--- src/rtl/pipeline_sequencer_pkg.sv ---
// -----------------------------------------------------------------------------
// pipeline_sequencer_pkg
// Shared definitions for the pipeline sequencer:
//   - GR_SIZE     : general-register / PC width
//   - STATE_W     : width of the debug state output
//   - state_t     : sequencer state encodings (visible on the debug port)
//   - cnt_w()     : counter width needed to hold values 0..n
// -----------------------------------------------------------------------------
package pipeline_sequencer_pkg;

    localparam int GR_SIZE = 32;
    localparam int STATE_W = 3;
    localparam int LEN_W   = 4;

    typedef enum logic [STATE_W-1:0] {
        S_RESET   = 3'd0,
        S_FETCH   = 3'd1,
        S_DECODE  = 3'd2,
        S_ADVANCE = 3'd3,
        S_HALT    = 3'd4,
        S_FAULT   = 3'd5
    } state_t;

    // Bits needed to represent 0..n (never less than one bit).
    function automatic int cnt_w(input int n);
        return (n < 2) ? 1 : $clog2(n + 1);
    endfunction

endpackage

--- src/rtl/pipeline_sequencer_if.sv ---
// -----------------------------------------------------------------------------
// pipeline_sequencer_if
// Bundles the sequencer's memory/decoder handshake and the per-stage strobes.
//   master : the sequencer (drives mem_req, strobes, adj_pc, set_pc, fault, state)
//   slave  : the CPU side (drives mem_ack, decoder results, halt)
// -----------------------------------------------------------------------------
interface pipeline_sequencer_if
    import pipeline_sequencer_pkg::*;
#(
    parameter int GR_W = GR_SIZE
);
    logic                mem_req;
    logic                mem_ack;
    logic                dec_valid;
    logic [LEN_W-1:0]    instr_len;
    logic                branch_taken;
    logic [GR_W-1:0]     branch_target;
    logic                halt;
    logic                doReset;
    logic                doFetch;
    logic                doDecode;
    logic                doSetIP;
    logic                doNext;
    logic [GR_W-1:0]     adj_pc;
    logic [GR_W-1:0]     set_pc;
    logic                fault;
    logic [STATE_W-1:0]  state;

    modport master (
        output mem_req, doReset, doFetch, doDecode, doSetIP, doNext,
               adj_pc, set_pc, fault, state,
        input  mem_ack, dec_valid, instr_len, branch_taken, branch_target, halt
    );

    modport slave (
        input  mem_req, doReset, doFetch, doDecode, doSetIP, doNext,
               adj_pc, set_pc, fault, state,
        output mem_ack, dec_valid, instr_len, branch_taken, branch_target, halt
    );
endinterface

--- src/rtl/pipeline_sequencer_stall_timer.sv ---
// -----------------------------------------------------------------------------
// pipeline_sequencer_stall_timer
// Loadable up/down counter with a terminal-count compare.
// Ports:
//   clk          : clock
//   i_load       : load i_load_value (has priority over counting)
//   i_load_value : value loaded by i_load
//   i_en         : count enable
//   i_up         : 1 = increment, 0 = decrement
//   i_tc_value   : terminal-count compare value
//   o_count      : current count
//   o_tc         : count equals i_tc_value
// -----------------------------------------------------------------------------
module pipeline_sequencer_stall_timer #(
    parameter int W = 4
) (
    input  logic         clk,
    input  logic         i_load,
    input  logic [W-1:0] i_load_value,
    input  logic         i_en,
    input  logic         i_up,
    input  logic [W-1:0] i_tc_value,
    output logic [W-1:0] o_count,
    output logic         o_tc
);
    logic [W-1:0] r_count;

    // The owner drives i_load from its synchronous reset, so no separate
    // reset input is needed here.
    always_ff @(posedge clk) begin
        if (i_load) begin
            r_count <= i_load_value;
        end else if (i_en) begin
            r_count <= i_up ? (r_count + 1'b1) : (r_count - 1'b1);
        end
    end

    assign o_count = r_count;
    assign o_tc    = (r_count == i_tc_value);
endmodule

--- src/rtl/pipeline_sequencer.sv ---
// -----------------------------------------------------------------------------
// pipeline_sequencer
// Moore control sequencer stepping each instruction through
// FETCH -> DECODE -> ADVANCE, with a reset-hold phase, a fetch timeout and a
// sticky fault.
// Ports:
//   clk   : clock, rising edge
//   reset : synchronous active-high reset
//   bus   : pipeline_sequencer_if.master (handshake, strobes, PC values,
//           fault, debug state)
// -----------------------------------------------------------------------------
module pipeline_sequencer
    import pipeline_sequencer_pkg::*;
#(
    parameter int GR_W       = GR_SIZE,
    parameter int RESET_HOLD = 2,
    parameter int MAX_WAIT   = 15
) (
    input  logic clk,
    input  logic reset,
    pipeline_sequencer_if.master bus
);
    localparam int HOLD_W = cnt_w(RESET_HOLD);
    localparam int WAIT_W = cnt_w(MAX_WAIT);

    state_t          r_state;
    logic [GR_W-1:0] r_adj_pc;
    logic [GR_W-1:0] r_set_pc;
    logic            r_fault;
    logic            r_branch;

    logic              w_hold_tc;
    logic [HOLD_W-1:0] w_hold_count;
    logic              w_wait_tc;
    logic [WAIT_W-1:0] w_wait_count;
    logic              w_in_reset;
    logic              w_in_fetch;

    assign w_in_reset = (r_state == S_RESET);
    assign w_in_fetch = (r_state == S_FETCH);

    // Reset-hold countdown: loaded during reset, counts down to zero while
    // S_RESET is held; stops at zero so it cannot wrap.
    pipeline_sequencer_stall_timer #(.W(HOLD_W)) u_hold_timer (
        .clk          (clk),
        .i_load       (reset),
        .i_load_value (HOLD_W'(RESET_HOLD - 1)),
        .i_en         (w_in_reset && !w_hold_tc),
        .i_up         (1'b0),
        .i_tc_value   ('0),
        .o_count      (w_hold_count),
        .o_tc         (w_hold_tc)
    );

    // Fetch-wait count-up: counts fetch cycles without ack. Terminal count is
    // MAX_WAIT-1 because the cycle in which the counter holds that value is
    // itself the MAX_WAIT-th fetch cycle.
    pipeline_sequencer_stall_timer #(.W(WAIT_W)) u_wait_timer (
        .clk          (clk),
        .i_load       (reset || (w_in_fetch && bus.mem_ack)),
        .i_load_value ('0),
        .i_en         (w_in_fetch && !bus.mem_ack),
        .i_up         (1'b1),
        .i_tc_value   (WAIT_W'(MAX_WAIT - 1)),
        .o_count      (w_wait_count),
        .o_tc         (w_wait_tc)
    );

    always_ff @(posedge clk) begin
        if (reset) begin
            r_state  <= S_RESET;
            r_adj_pc <= '0;
            r_set_pc <= '0;
            r_fault  <= 1'b0;
            r_branch <= 1'b0;
        end else begin
            case (r_state)
                S_RESET: begin
                    if (w_hold_tc) r_state <= S_FETCH;
                end
                S_FETCH: begin
                    // An ack arriving on the timeout cycle still wins.
                    if (bus.mem_ack) begin
                        r_state <= S_DECODE;
                    end else if (w_wait_tc) begin
                        r_state <= S_FAULT;
                        r_fault <= 1'b1;
                    end
                end
                S_DECODE: begin
                    if (bus.dec_valid) begin
                        if (bus.branch_taken) begin
                            r_set_pc <= bus.branch_target;
                            r_branch <= 1'b1;
                            r_state  <= S_ADVANCE;
                        end else if (bus.instr_len != '0) begin
                            r_adj_pc <= GR_W'(bus.instr_len);
                            r_branch <= 1'b0;
                            r_state  <= S_ADVANCE;
                        end else begin
                            r_state <= S_FAULT;
                            r_fault <= 1'b1;
                        end
                    end
                end
                S_ADVANCE: begin
                    r_state <= bus.halt ? S_HALT : S_FETCH;
                end
                S_HALT:  r_state <= S_HALT;
                S_FAULT: r_state <= S_FAULT;
                default: begin
                    r_state <= S_FAULT;
                    r_fault <= 1'b1;
                end
            endcase
        end
    end

    // Strobes are pure decodes of the registered state, so they are mutually
    // exclusive by construction.
    assign bus.doReset  = w_in_reset;
    assign bus.doFetch  = w_in_fetch;
    assign bus.mem_req  = w_in_fetch;
    assign bus.doDecode = (r_state == S_DECODE);
    assign bus.doSetIP  = (r_state == S_ADVANCE) &&  r_branch;
    assign bus.doNext   = (r_state == S_ADVANCE) && !r_branch;
    assign bus.adj_pc   = r_adj_pc;
    assign bus.set_pc   = r_set_pc;
    assign bus.fault    = r_fault;
    assign bus.state    = r_state;

    // Counts are only consumed through their terminal flags.
    logic w_unused;
    assign w_unused = ^{w_hold_count, w_wait_count};
endmodule

--- src/flat_wrapper.sv ---
// flat-port wrapper written by rule: the top's interface ports become plain ports
module pipeline_sequencer_flat import pipeline_sequencer_pkg::*;
#(
    parameter int GR_W       = GR_SIZE,
    parameter int RESET_HOLD = 2,
    parameter int MAX_WAIT   = 15
)
  (clk, reset, bus_mem_req, bus_doReset, bus_doFetch, bus_doDecode, bus_doSetIP, bus_doNext, bus_adj_pc, bus_set_pc, bus_fault, bus_state, bus_mem_ack, bus_dec_valid, bus_instr_len, bus_branch_taken, bus_branch_target, bus_halt);
  pipeline_sequencer_if #(.GR_W(GR_W)) bus_i ();
  input  logic clk;
  input  logic reset;
  output wire logic [$bits(bus_i.mem_req)-1:0] bus_mem_req;
  output wire logic [$bits(bus_i.doReset)-1:0] bus_doReset;
  output wire logic [$bits(bus_i.doFetch)-1:0] bus_doFetch;
  output wire logic [$bits(bus_i.doDecode)-1:0] bus_doDecode;
  output wire logic [$bits(bus_i.doSetIP)-1:0] bus_doSetIP;
  output wire logic [$bits(bus_i.doNext)-1:0] bus_doNext;
  output wire logic [$bits(bus_i.adj_pc)-1:0] bus_adj_pc;
  output wire logic [$bits(bus_i.set_pc)-1:0] bus_set_pc;
  output wire logic [$bits(bus_i.fault)-1:0] bus_fault;
  output wire logic [$bits(bus_i.state)-1:0] bus_state;
  input wire logic [$bits(bus_i.mem_ack)-1:0] bus_mem_ack;
  input wire logic [$bits(bus_i.dec_valid)-1:0] bus_dec_valid;
  input wire logic [$bits(bus_i.instr_len)-1:0] bus_instr_len;
  input wire logic [$bits(bus_i.branch_taken)-1:0] bus_branch_taken;
  input wire logic [$bits(bus_i.branch_target)-1:0] bus_branch_target;
  input wire logic [$bits(bus_i.halt)-1:0] bus_halt;
  assign bus_mem_req = bus_i.mem_req;
  assign bus_doReset = bus_i.doReset;
  assign bus_doFetch = bus_i.doFetch;
  assign bus_doDecode = bus_i.doDecode;
  assign bus_doSetIP = bus_i.doSetIP;
  assign bus_doNext = bus_i.doNext;
  assign bus_adj_pc = bus_i.adj_pc;
  assign bus_set_pc = bus_i.set_pc;
  assign bus_fault = bus_i.fault;
  assign bus_state = bus_i.state;
  assign bus_i.mem_ack = bus_mem_ack;
  assign bus_i.dec_valid = bus_dec_valid;
  assign bus_i.instr_len = bus_instr_len;
  assign bus_i.branch_taken = bus_branch_taken;
  assign bus_i.branch_target = bus_branch_target;
  assign bus_i.halt = bus_halt;
  pipeline_sequencer #(.GR_W(GR_W), .RESET_HOLD(RESET_HOLD), .MAX_WAIT(MAX_WAIT)) u_core (.clk(clk), .reset(reset), .bus(bus_i));
endmodule
--- config.mk ---
export PLATFORM = ihp-sg13g2
export DESIGN_NAME = pipeline_sequencer_flat
export DESIGN_NICKNAME = d
export VERILOG_FILES = /design/src/rtl/pipeline_sequencer_pkg.sv /design/src/rtl/pipeline_sequencer_if.sv /design/src/rtl/pipeline_sequencer_stall_timer.sv /design/src/rtl/pipeline_sequencer.sv /design/src/flat_wrapper.sv
export SDC_FILE = /design/constraint.sdc
export NUM_CORES = 1
export LEC_CHECK = 0
export BUFFER_PORTS_ARGS = -buffer_cell sg13g2_buf_2
export CORE_MARGIN = 25
export CORE_UTILIZATION = 42
export CTS_BUF_LIST = sg13g2_buf_8
export DETAILED_ROUTE_END_ITERATION = 10
export HOLD_SLACK_MARGIN = 0.12
export MAX_ROUTING_LAYER = Metal4
export PLACE_DENSITY = 0.73
export SLEW_MARGIN = 15
export SYNTH_ARGS = -nofsm -noshare
export SYNTH_HDL_FRONTEND = slang
export SYNTH_SLANG_ARGS = --single-unit
--- constraint.sdc ---
create_clock -name clk -period 0.9 [get_ports clk]
set_input_delay 0.09 -clock clk [delete_from_list [all_inputs] [get_ports clk]]
set_output_delay 0.09 -clock clk [all_outputs]
set_load 0.005 [all_outputs]
==> run summary, run 1 <==
======================================================================================
Setup repair after global routing missed its margin .....................          yes
Area of the mapped netlist .............................................. 0.00460 mm^2
Post-synth top cells .................................................... sg13g2_dfrbpq_1 (47), sg13g2_nand2_1 (42), sg13g2_buf_1 (34)
Total clock sinks .......................................................           47
Number of ports placed on the die boundary ..............................          116
Width of the die ........................................................       155 um
Avg Synthesized Cell Area ...............................................    17.0 um^2
Fin crit period .........................................................     0.991 ns
Leading register cell type out of synthesis ............................. sg13g2_dfrbpq_1
TritonCTS clock tree ....................................................         done
Violated checks ......................................................... setup timing
Area leader, netlist .................................................... sg13g2_dfrbpq_1
Required time at the worst-slack endpoint ...............................      0.96 ns
First DRT Iteration DRCs ................................................          136
Worst stage delay on the critical path ..................................      0.19 ns
Count of inserted antenna diode cells ...................................            0
Critical path buffers and inverters .....................................            2
RR Startpoint ........................................................... u_core.bus.state[1]
Category of the critical setup timing path ..............................   reg -> reg
Worst hold slack ........................................................     0.161 ns
Number of distinct standard cells referenced by the synthesized netlist .           31
Post-route clock period utilization .....................................         110%
Clock root buffer master ................................................ sg13g2_buf_8
Via count of the first global-routing pass ..............................         2441
Pins over their slew limit ..............................................            0
Number of setup violations in the final report ..........................           43
Synth Instances .........................................................          271
Number of fill cells in the layout ......................................          525
CP Launch Type ..........................................................     register
Aggregate global routing overflow .......................................            0
Area share of the largest cell type after synthesis .....................        50.0%
Reported leakage power ..................................................       278 nW
Via count ...............................................................         2395
Total area of sequential cells .......................................... 0.00231 mm^2
Routed length per instance ..............................................      24.7 um
Detailed-route wire length ..............................................     12200 um
Instance area after placement ........................................... 0.00581 mm^2
Start point of the critical path ........................................ u_core.bus.state[1]
Top-count cell post-synth ............................................... sg13g2_dfrbpq_1
Slew at the pin closest to its max-slew limit ...........................     0.255 ns
H-tree levels ...........................................................            3
Fin area ................................................................ 0.00711 mm^2
Final WS setup ..........................................................   -0.0905 ns
Cell family with the largest share of critical-path delay ............... compound AO/OA/AOI/OAI gates
Pins over their fanout limit ............................................            0
Final setup TNS .........................................................     -1.19 ns
Gr usage total ..........................................................        9.15%
Number of placement rows ................................................           27
Status .................................................................. finished, violations left
Worst r2r dst ........................................................... u_core.bus.state[2]
Reg clk slew, reported paths ............................................      0.03 ns
Die boundary height .....................................................       155 um
Number of iterations in the first detailed-routing pass .................            4
Sequential area share after synthesis ...................................        50.0%
Inserted Clock Buffers ..................................................            9
Register-to-Register Path Depth .........................................            6
Power per cell area .....................................................  828 mW/mm^2
Count of unresolved DRC violations after routing ........................            0
Peak Freq ...............................................................     1.01 GHz
Flip-flop and latch count after synthesis ...............................           47
Portion of total power attributed to sequential cells ...................        53.1%
Core box area ...........................................................  0.0106 mm^2
Maximum ir drop on the vdd rail .........................................      16.9 mV
Logic pwr share .........................................................        25.6%
Worst-path maximum fanout ...............................................            7
Post-layout total power .................................................      5.89 mW
Capture point of the critical path ...................................... u_core.bus.state[2]
Setup slack of the most critical reg-to-reg path ........................     -0.09 ns
Classification of the worst-slack hold path .............................    in -> reg
Layout overhead on the synthesized area .................................        54.5%
Post-route clock skew ...................................................   0.00299 ns
Slew margin rel. ........................................................        89.8%
Switching Share .........................................................        21.8%
Post-DP HPWL ............................................................      9010 um
Clk Latency, worst-skew pair ............................................      0.17 ns
Starting density of the core ............................................        43.3%
Area taken by multi-input logic gates ................................... 0.00182 mm^2
Average vias per placed instance ........................................         4.86
Final Hold Fails ........................................................            0
Final Non-Filler Cells ..................................................          493
Global-route wire length before repair ..................................     17300 um
Post-detailed-route count of antenna-violating nets .....................            0
Tap cells ...............................................................            0
Net switching power .....................................................      1.29 mW
Count of maximum capacitance violations .................................            0
Pin count of the biggest net entering global routing ....................            9
Total Die Area ..........................................................  0.0239 mm^2
Yosys warning total .....................................................            1
Critical Path Stages ....................................................            6
Crit path DAT ...........................................................      1.05 ns
Fraction of final layout cells with drive strength greater than 1 .......        42.8%
Cell internal pwr .......................................................      4.60 mW
Clk pwr share ...........................................................        21.3%
Antenna violations before repair ........................................            0
Number of I/O port buffers ..............................................           87
Endpoint class of the critical path .....................................     register
CP Cell Sequence ........................................................ buf_4, buf_2, nand3b_1, o21ai_1, a21oi_1, nor2_1
Weighted congestion reported at the end of routability-driven placement .        0.672
Number of buffers between clock root and the deepest sink ...............            2
Total placed cells including tap cells ..................................          427
# nets final ............................................................          536
Synth area leaders ...................................................... sg13g2_dfrbpq_1 (50%), sg13g2_a21oi_2 (9.1%), sg13g2_nand2_2 (6.9%)
Critical Path Slowest Stage Cell ........................................ sg13g2_dfrbpq_2
======================================================================================
==> state kept, by name, summed over array words and instances (netlist names) <==
name                         cells
u_core.bus.fault                 1
u_core.bus.adj_pc                4
u_core.r_branch                  1
u_core.u_wait_timer.o_count      4
u_core.bus.set_pc               32
u_core.u_hold_timer.o_count      2
u_core.bus.state                 3
==> worst register-to-register path, stage delays in order (launching register included) <==
cell and delay [ns]:
sg13g2_dfrbpq_2 0.19, sg13g2_buf_4 0.11, sg13g2_buf_2 0.09, sg13g2_nand3b_1 0.18
sg13g2_o21ai_1 0.15, sg13g2_a21oi_1 0.09, sg13g2_nor2_1 0.05
==> cells in the final DEF, fill, tap and decap left out, types with 19 or more instances in the layout <==
cell	synthesis	final
sg13g2_buf_8	2	19
sg13g2_nand2_1	42	30
sg13g2_buf_2	1	95
sg13g2_tiehi	1	47
sg13g2_nand2_2	29	41
sg13g2_a21oi_2	29	31
sg13g2_buf_1	34	35
sg13g2_tielo	1	28
sg13g2_dfrbpq_1	47	44
sg13g2_dlygate4sd3_1	0	36
==> repair_timing <==
action / 4_1_cts / 5_1_grt
hold buffers: 36 / 0
endpoints found under the hold margin: 36 / 0
pin swaps: 24 / 30
endpoints found under the setup margin: 49 / 52
resized for setup: 21 / 35
gates cloned: 0 / 0
setup buffers: 11 / 11
==> metrics by stage <==
step           util (%)  setup WS (ns)
2_1_floorplan         -         0.0241
3_3_place_gp       54.7        -0.0383
3_5_place_dp       54.7        -0.0762
4_1_cts            64.5        -0.0330
5_1_grt            66.9         -0.149
6_report           66.9        -0.0905
==> worst min-delay path by stage <==
stage | slack, ns | start | cells after the start | end
6_report | 0.16 | bus_dec_valid | 3 | u_core.bus.fault
5_1_grt | 0.16 | bus_dec_valid | 3 | u_core.bus.fault
4_1_cts | 0.15 | bus_dec_valid | 3 | u_core.bus.fault
3_5_place_dp | 0.26 | bus_branch_target[24] | 3 | u_core.bus.set_pc[24]
3_3_place_gp | 0.26 | bus_branch_target[29] | 3 | u_core.bus.set_pc[29]
2_1_floorplan | 0.19 | bus_branch_target[0] | 2 | u_core.bus.set_pc[0]
==> power by group through the flow <==
stage / Sequential, mW / Combinational, mW / Clock, mW
finish: 3.13 / 1.51 / 1.25
global route: 3.14 / 1.65 / 1.38
CTS: 3.12 / 1.32 / 1.29
detailed placement: 3.14 / 1.05 / 0
global placement: 3.13 / 1.03 / 0
floorplan: 3.13 / 0.657 / 0
==> area by class of cell <==
class	count	share of cell area, %
sequential	47	32.4
timing repair buffer	185	30.8
multi-input combinational	171	25.5
tie	75	7.65
clock buffer	9	2.98
inverter	5	0.459
clock inverter	1	0.0765
==> kinds of logic after synthesis <==
family	share of synthesized area, %
and+or+nand+nor	22.2
buffers and inverters	12.0
DFF	50.0
AOI/OAI and AO/OA	15.5
other	0.315
==> layer usage <==
layer | track usage (%) | routed length, um | vias up | part of all wire [%]
Metal3 | 9.75 | 4960 | 60 | 41
Metal5 | - | 0 | - | 0
Metal4 | 0.0191 | 279 | 0 | 2.3
Metal1 | - | - | 1269 | -
Metal2 | 17.5 | 6930 | 1066 | 57
Note: power is estimated with default switching activity, not from simulation.
==> run 2: changes to the inputs <==
--- a/config.mk
+++ b/config.mk
@@ -8,11 +8,11 @@
 export BUFFER_PORTS_ARGS = -buffer_cell sg13g2_buf_2
 export CORE_MARGIN = 25
 export CORE_UTILIZATION = 42
-export CTS_BUF_LIST = sg13g2_buf_8
+export CTS_BUF_LIST = sg13g2_buf_16
 export DETAILED_ROUTE_END_ITERATION = 10
 export HOLD_SLACK_MARGIN = 0.12
 export MAX_ROUTING_LAYER = Metal4
-export PLACE_DENSITY = 0.73
+export PLACE_DENSITY = 0.74
 export SLEW_MARGIN = 15
 export SYNTH_ARGS = -nofsm -noshare
 export SYNTH_HDL_FRONTEND = slang
==> run summary, run 2 (synthesized netlist as in run 1, its figures left out) <==
======================================================================================
Peak Freq ...............................................................     1.05 GHz   +4.1%
Worst hold slack ........................................................     0.156 ns   -0.00547 ns
Power per cell area .....................................................  920 mW/mm^2   +11%
Required time at the worst-slack endpoint ...............................      0.81 ns   -0.15 ns
Crit-path most repeated cell ............................................ sg13g2_buf_1
Total Die Area ..........................................................  0.0239 mm^2   unchanged
Pin count of the biggest net entering global routing ....................            9   unchanged
Setup slack of the most critical reg-to-reg path ........................     -0.05 ns   +0.04 ns
Fraction of the core area covered by cells at the end of the flow .......        68.0%   +1.1 points
Post-route clock period utilization .....................................         106%   -4.3 points
Die boundary height .....................................................       155 um   unchanged
Count of inserted antenna diode cells ...................................            0   unchanged
Max FFs per register ....................................................           32   unchanged
Area taken by multi-input logic gates ................................... 0.00183 mm^2   +0.50%
Routed length per instance ..............................................      24.7 um   about the same
Reported leakage power ..................................................       271 nW   -2.3%
Number of placement rows ................................................           27   unchanged
Classification of the worst-slack hold path .............................    in -> reg
Final WS setup ..........................................................   -0.0519 ns   +0.0386 ns
Capture point of the critical path ...................................... bus_doDecode
H-tree levels ...........................................................            3   unchanged
Antenna violations before repair ........................................            0   unchanged
Start point of the critical path ........................................ u_core.bus.state[2]
Aggregate global routing overflow .......................................            0   unchanged
Number of buffers between clock root and the deepest sink ...............            2   unchanged
Fin crit period .........................................................     0.952 ns   -0.0386 ns
Global-route wire length before repair ..................................     17700 um   +2.5%
Metal3 Routed Length ....................................................      4870 um   -1.8%
Worst-path maximum fanout ...............................................            6   -1
Count of maximum capacitance violations .................................            0   unchanged
Weighted congestion reported at the end of routability-driven placement .        0.666   -0.92%
Starting density of the core ............................................        43.3%   unchanged
Detailed-route wire length ..............................................     12100 um   -0.40%
Clock root buffer master ................................................ sg13g2_buf_16
Routed Metal2 length ....................................................      7070 um   +2.0%
Category of the critical setup timing path ..............................   reg -> out
CP Launch Type ..........................................................     register
Via count of the first global-routing pass ..............................         2434   -0.29%
TritonCTS clock tree ....................................................         done
Maximum ir drop on the vdd rail .........................................      12.8 mV   -24%
Most frequent cells in the layout ....................................... sg13g2_buf_2 (99), sg13g2_tiehi (47), sg13g2_dfrbpq_1 (44), sg13g2_dlygate4sd3_1 (37)
Layout overhead on the synthesized area .................................        57.1%
Pins over their slew limit ..............................................            0   unchanged
Status .................................................................. finished, violations left
Instance area after placement ........................................... 0.00580 mm^2   -0.22%
Clk Latency, worst-skew pair ............................................      0.16 ns   about the same
Inserted Clock Buffers ..................................................            9   unchanged
Tap cells ...............................................................            0   unchanged
Number of ports placed on the die boundary ..............................          116   unchanged
Count of unresolved DRC violations after routing ........................            0   unchanged
# nets final ............................................................          534   -0.37%
Reg clk slew, reported paths ............................................      0.02 ns   about the same
Slew at the pin closest to its max-slew limit ...........................     0.253 ns   -0.00183 ns
Slew margin rel. ........................................................        89.9%   about the same
Number of fill cells in the layout ......................................          521   -0.76%
First DRT Iteration DRCs ................................................          101   -26%
Post-detailed-route count of antenna-violating nets .....................            0   unchanged
Total area of sequential cells .......................................... 0.00231 mm^2   unchanged
Critical Path Slowest Stage Cell ........................................ sg13g2_dfrbpq_2
Total clock sinks .......................................................           47   unchanged
Violated checks ......................................................... setup timing
Width of the die ........................................................       155 um   unchanged
Number of setup violations in the final report ..........................           44   +2.3%
Gr usage total ..........................................................        9.40%   +0.25 points
Final Hold Fails ........................................................            0   unchanged
Post-route clock skew ...................................................  0.000722 ns   -0.00227 ns
Pins over their fanout limit ............................................            0   unchanged
Endpoint class of the critical path .....................................   output pin
Average vias per placed instance ........................................         4.83   -0.51%
DR WL Metal4 ............................................................       179 um   -36%
RR Startpoint ........................................................... u_core.bus.state[2]
Via count ...............................................................         2373   -0.92%
Post-layout total power .................................................      6.66 mW   +13%
Commonest non-fill, non-tap cell in the layout .......................... sg13g2_buf_2
Register-to-Register Path Depth .........................................            6   unchanged
Number of I/O port buffers ..............................................           87   unchanged
Post-DP HPWL ............................................................      8950 um   -0.65%
Worst stage delay on the critical path ..................................      0.21 ns   +0.02 ns
Core box area ...........................................................  0.0106 mm^2   unchanged
CP Cell Sequence ........................................................ nor2_2, buf_1, and2_2, buf_1, buf_2
Number of iterations in the first detailed-routing pass .................            4   unchanged
Crit path DAT ...........................................................      0.86 ns   -0.19 ns
Fraction of final layout cells with drive strength greater than 1 .......        42.2%   -0.64 points
Setup repair after global routing missed its margin .....................          yes
Fin area ................................................................ 0.00723 mm^2   +1.7%
Worst r2r dst ........................................................... u_core.bus.adj_pc[2]
======================================================================================
## run 2: metal layers
metal	part of all wire [%]	vias up	GRT usage, %
Metal1	-	1266	-
Metal2	58	1064	18.9
Metal3	40	43	9.32
Metal4	1.5	0	0
Metal5	0	-	-
## run 2: area by class of cell
type                    count  area share, %
flip-flops and latches     47           31.9
inverters                   5          0.376
tie cells                  75           7.52
repair buffers            183           29.2
multi-input cells         171           25.2
clock inverters             1         0.0752
clock buffers               9           5.64
## run 2: where the power goes
| part | internal (mW) | switching, mW | total (mW) |
|---|---|---|---|
| logic | 0.748 | 0.698 | 1.45 |
| registers | 3.05 | 0.0732 | 3.12 |
| clock network | 1.45 | 0.631 | 2.09 |
| total | 5.25 | 1.40 | 6.66 |
## run 2: repair_timing
item | in CTS | in global routing
hold buffers | 37 | 0
hold endpoints to repair | 37 | 0
pin swaps | 16 | 35
endpoints found under the setup margin | 44 | 49
setup buffers | 13 | 8
cloned | 0 | 0
resized for setup | 19 | 27
## run 2: how the worst min path moves through the flow
stage                    startpoint              endpoint  slack [ns]  cells after the start
2_1_floorplan  bus_branch_target[0]  u_core.bus.set_pc[0]        0.19                      2
3_3_place_gp                  reset      u_core.bus.fault        0.25                      2
3_5_place_dp                  reset      u_core.bus.fault        0.25                      2
4_1_cts                       reset  u_core.bus.set_pc[3]        0.14                      3
5_1_grt                       reset       u_core.r_branch        0.14                      3
6_report                      reset  u_core.bus.set_pc[3]        0.16                      3
## run 2: critical path: cells and delay by family (launching register included)
family	cells	cell delay (ns)
buf+inv	3	0.27
simple gates	2	0.23
flops	1	0.21
## run 2: per-stage QoR
| step | setup TNS (ns) | instances | setup WS, ns |
|---|---|---|---|
| floorplan | 0 | 344 | 0.0241 |
| global placement | -0.0768 | 424 | -0.0176 |
| detailed placement | -0.792 | 424 | -0.0516 |
| CTS | -0.0602 | 484 | -0.0101 |
| global route | -3.05 | 491 | -0.107 |
| finish | -0.600 | 491 | -0.0519 |
==> run 3: changes to the inputs <==
--- a/config.mk
+++ b/config.mk
@@ -10,9 +10,10 @@
 export CORE_UTILIZATION = 42
 export CTS_BUF_LIST = sg13g2_buf_16
 export DETAILED_ROUTE_END_ITERATION = 10
-export HOLD_SLACK_MARGIN = 0.12
+export HOLD_SLACK_MARGIN = 0.1
 export MAX_ROUTING_LAYER = Metal4
 export PLACE_DENSITY = 0.74
+export REMOVE_ABC_BUFFERS = 1
 export SLEW_MARGIN = 15
 export SYNTH_ARGS = -nofsm -noshare
 export SYNTH_HDL_FRONTEND = slang
==> run summary, run 3 (synthesized netlist as in run 1, its figures left out) <==
======================================================================================
Status .................................................................. finished, violations left
Violated checks ......................................................... setup timing
Number of buffers between clock root and the deepest sink ...............            2   unchanged
Pre-CTS worst setup slack ...............................................   -0.0568 ns   -0.00522 ns
Slew at the pin closest to its max-slew limit ...........................     0.246 ns   -0.00730 ns
Pins over their slew limit ..............................................            0   unchanged
Cell family with the largest share of critical-path delay ............... simple AND/OR/NAND/NOR gates
Starting density of the core ............................................        43.3%   unchanged
Detailed-route wire length ..............................................     11300 um   -6.8%
Max FFs per register ....................................................           32   unchanged
Layout overhead on the synthesized area .................................        59.3%
Reported leakage power ..................................................       276 nW   +1.7%
Width of the die ........................................................       155 um   unchanged
Final Non-Filler Cells ..................................................          472   -3.9%
RR Startpoint ........................................................... u_core.bus.state[1]
Worst-path maximum fanout ...............................................            8   +2
Fin crit period .........................................................     0.922 ns   -0.0300 ns
Core box area ...........................................................  0.0106 mm^2   unchanged
Worst stage delay on the critical path ..................................      0.19 ns   -0.02 ns
First DRT Iteration DRCs ................................................          127   +26%
Clock root buffer master ................................................ sg13g2_buf_16
Reg clk slew, reported paths ............................................      0.02 ns   about the same
Worst r2r dst ........................................................... u_core.bus.set_pc[14]
Via count ...............................................................         2248   -5.3%
Post-detailed-route count of antenna-violating nets .....................            0   unchanged
Antenna violations before repair ........................................            0   unchanged
Post-DP HPWL ............................................................      8680 um   -3.1%
Setup repair after global routing missed its margin .....................          yes
Count of unresolved DRC violations after routing ........................            0   unchanged
Number of iterations in the first detailed-routing pass .................            4   unchanged
Total Die Area ..........................................................  0.0239 mm^2   unchanged
Clk Latency, worst-skew pair ............................................      0.16 ns   about the same
Inserted Clock Buffers ..................................................            9   unchanged
CP Cell Sequence ........................................................ and2_2, and3_2, buf_16, buf_16, nand2_2, a21oi_2
Category of the critical setup timing path ..............................   reg -> reg
H-tree levels ...........................................................            3   unchanged
Peak Freq ...............................................................     1.08 GHz   +3.3%
Classification of the worst-slack hold path .............................    in -> reg
Maximum ir drop on the vdd rail .........................................      13.5 mV   +4.9%
Global-route wire length before repair ..................................     16600 um   -6.0%
Crit-path most repeated cell ............................................ sg13g2_buf_16
Die boundary height .....................................................       155 um   unchanged
Number of placement rows ................................................           27   unchanged
Aggregate global routing overflow .......................................            0   unchanged
Critical path buffers and inverters .....................................            2   -1
Fraction of final layout cells with drive strength greater than 1 .......        48.9%   +6.8 points
Weighted congestion reported at the end of routability-driven placement .        0.710   +6.6%
Post-route clock skew ...................................................   0.00601 ns   +0.00529 ns
Total clock sinks .......................................................           47   unchanged
Via count of the first global-routing pass ..............................         2445   +0.45%
Pin count of the biggest net entering global routing ....................            9   unchanged
Instance count along the most critical hold path ........................            3   unchanged
Average vias per placed instance ........................................         4.76   -1.5%
Required time at the worst-slack endpoint ...............................      0.93 ns   +0.12 ns
Hold Path End ........................................................... u_core.bus.set_pc[27]
Count of maximum capacitance violations .................................            0   unchanged
Crit path DAT ...........................................................      0.95 ns   +0.09 ns
Final WS setup ..........................................................   -0.0219 ns   +0.0300 ns
# nets final ............................................................          515   -3.6%
Setup slack of the most critical reg-to-reg path ........................     -0.02 ns   +0.03 ns
Register-to-Register Path Depth .........................................            6   unchanged
Pins over their fanout limit ............................................            0   unchanged
Count of inserted antenna diode cells ...................................            0   unchanged
Slew margin rel. ........................................................        90.2%   +0.29 points
Worst hold slack ........................................................     0.106 ns   -0.0496 ns
Post-route clock period utilization .....................................         102%   -3.3 points
CP Launch Type ..........................................................     register
Routed length per instance ..............................................      23.9 um   -3.1%
Most frequent cells in the layout ....................................... sg13g2_buf_2 (95), sg13g2_nand2_2 (64), sg13g2_tiehi (47), sg13g2_dfrbpq_1 (44), sg13g2_a21oi_2 (31)
Tap cells ...............................................................            0   unchanged
Number of I/O port buffers ..............................................           87   unchanged
Power per cell area .....................................................  903 mW/mm^2   -1.8%
Final Hold Fails ........................................................            0   unchanged
Gr usage total ..........................................................        8.77%   -0.63 points
Commonest non-fill, non-tap cell in the layout .......................... sg13g2_buf_2
Total placed cells including tap cells ..................................          419   -1.2%
Endpoint class of the critical path .....................................     register
Startpoint of the worst hold path ....................................... bus_branch_target[27]
Number of ports placed on the die boundary ..............................          116   unchanged
Final setup TNS .........................................................   -0.0648 ns   +0.535 ns
Number of setup violations in the final report ..........................           10   -77%
Number of fill cells in the layout ......................................          491   -5.8%
Critical Path Slowest Stage Cell ........................................ sg13g2_dfrbpq_2
TritonCTS clock tree ....................................................         done
======================================================================================
==> run 3: cell types whose count changed in the layout (fill, tap and decap cells not counted), sizes merged <==
| cell | delta |
|---|---|
| buf | -12 |
| dlygate4sd3 | -7 |
==> run 3: stage by stage <==
step / utilization (%) / cell area, um^2 / power (mW)
after floorplan: - / 4610 / 3.60
after global placement: 54.3 / 5770 / 4.14
after detailed placement: 54.3 / 5770 / 4.17
after CTS: 64.8 / 6890 / 6.48
after global routing: 69.0 / 7330 / 6.88
final: 69.0 / 7330 / 6.63
==> run 3: routing by layer <==
metal	track usage (%)	vias to the layer above	wire length, um	share of wire (%)
Metal1	-	1235	-	-
Metal2	15.0	992	6040	53
Metal3	10.7	21	5150	46
Metal4	0	0	105	0.93
Metal5	-	-	0	0
==> run 3: worst max-delay path by stage <==
stage | from | endpoint | slack, ns | cells after the start
2_1_floorplan | u_core.bus.state[1] | u_core.bus.set_pc[12] | -0.52 | 4
4_1_cts | u_core.bus.state[0] | bus_doSetIP | -0.04 | 5
6_report | u_core.bus.state[1] | u_core.bus.set_pc[14] | -0.02 | 6
3_5_place_dp | u_core.bus.state[1] | u_core.bus.adj_pc[0] | -0.06 | 5
5_1_grt | u_core.bus.state[1] | u_core.bus.adj_pc[0] | -0.12 | 7
3_3_place_gp | u_core.bus.state[1] | u_core.bus.set_pc[27] | -0.04 | 6
==> run 3: power breakdown <==
group	total (mW)	switching (mW)	internal, mW
Combinational	1.44	0.653	0.783
Clock	2.07	0.612	1.45
Sequential	3.12	0.0716	3.05
==> run 3: repair_timing <==
action	4_1_cts	5_1_grt
setup endpoints to repair	42	50
resized for setup	18	58
hold buffers	29	1
pin swaps	36	31
endpoints found under the hold margin	29	1
setup buffers	8	6
==> run 3: layout make-up <==
type | count | area (um^2) | area share (%)
clock buffer | 9 | 408 | 5.57
clock inverter | 1 | 5.44 | 0.0742
inverter | 5 | 29.0 | 0.396
multi-input combinational | 171 | 1900 | 25.9
sequential | 47 | 2310 | 31.5
tie | 75 | 544 | 7.42
timing repair buffer | 164 | 2140 | 29.2
==> run 3: tightest hold or removal path: stages <==
cell and delay [ns]:
sg13g2_buf_2 0.06, sg13g2_nand2_2 0.03, sg13g2_a21oi_2 0.04
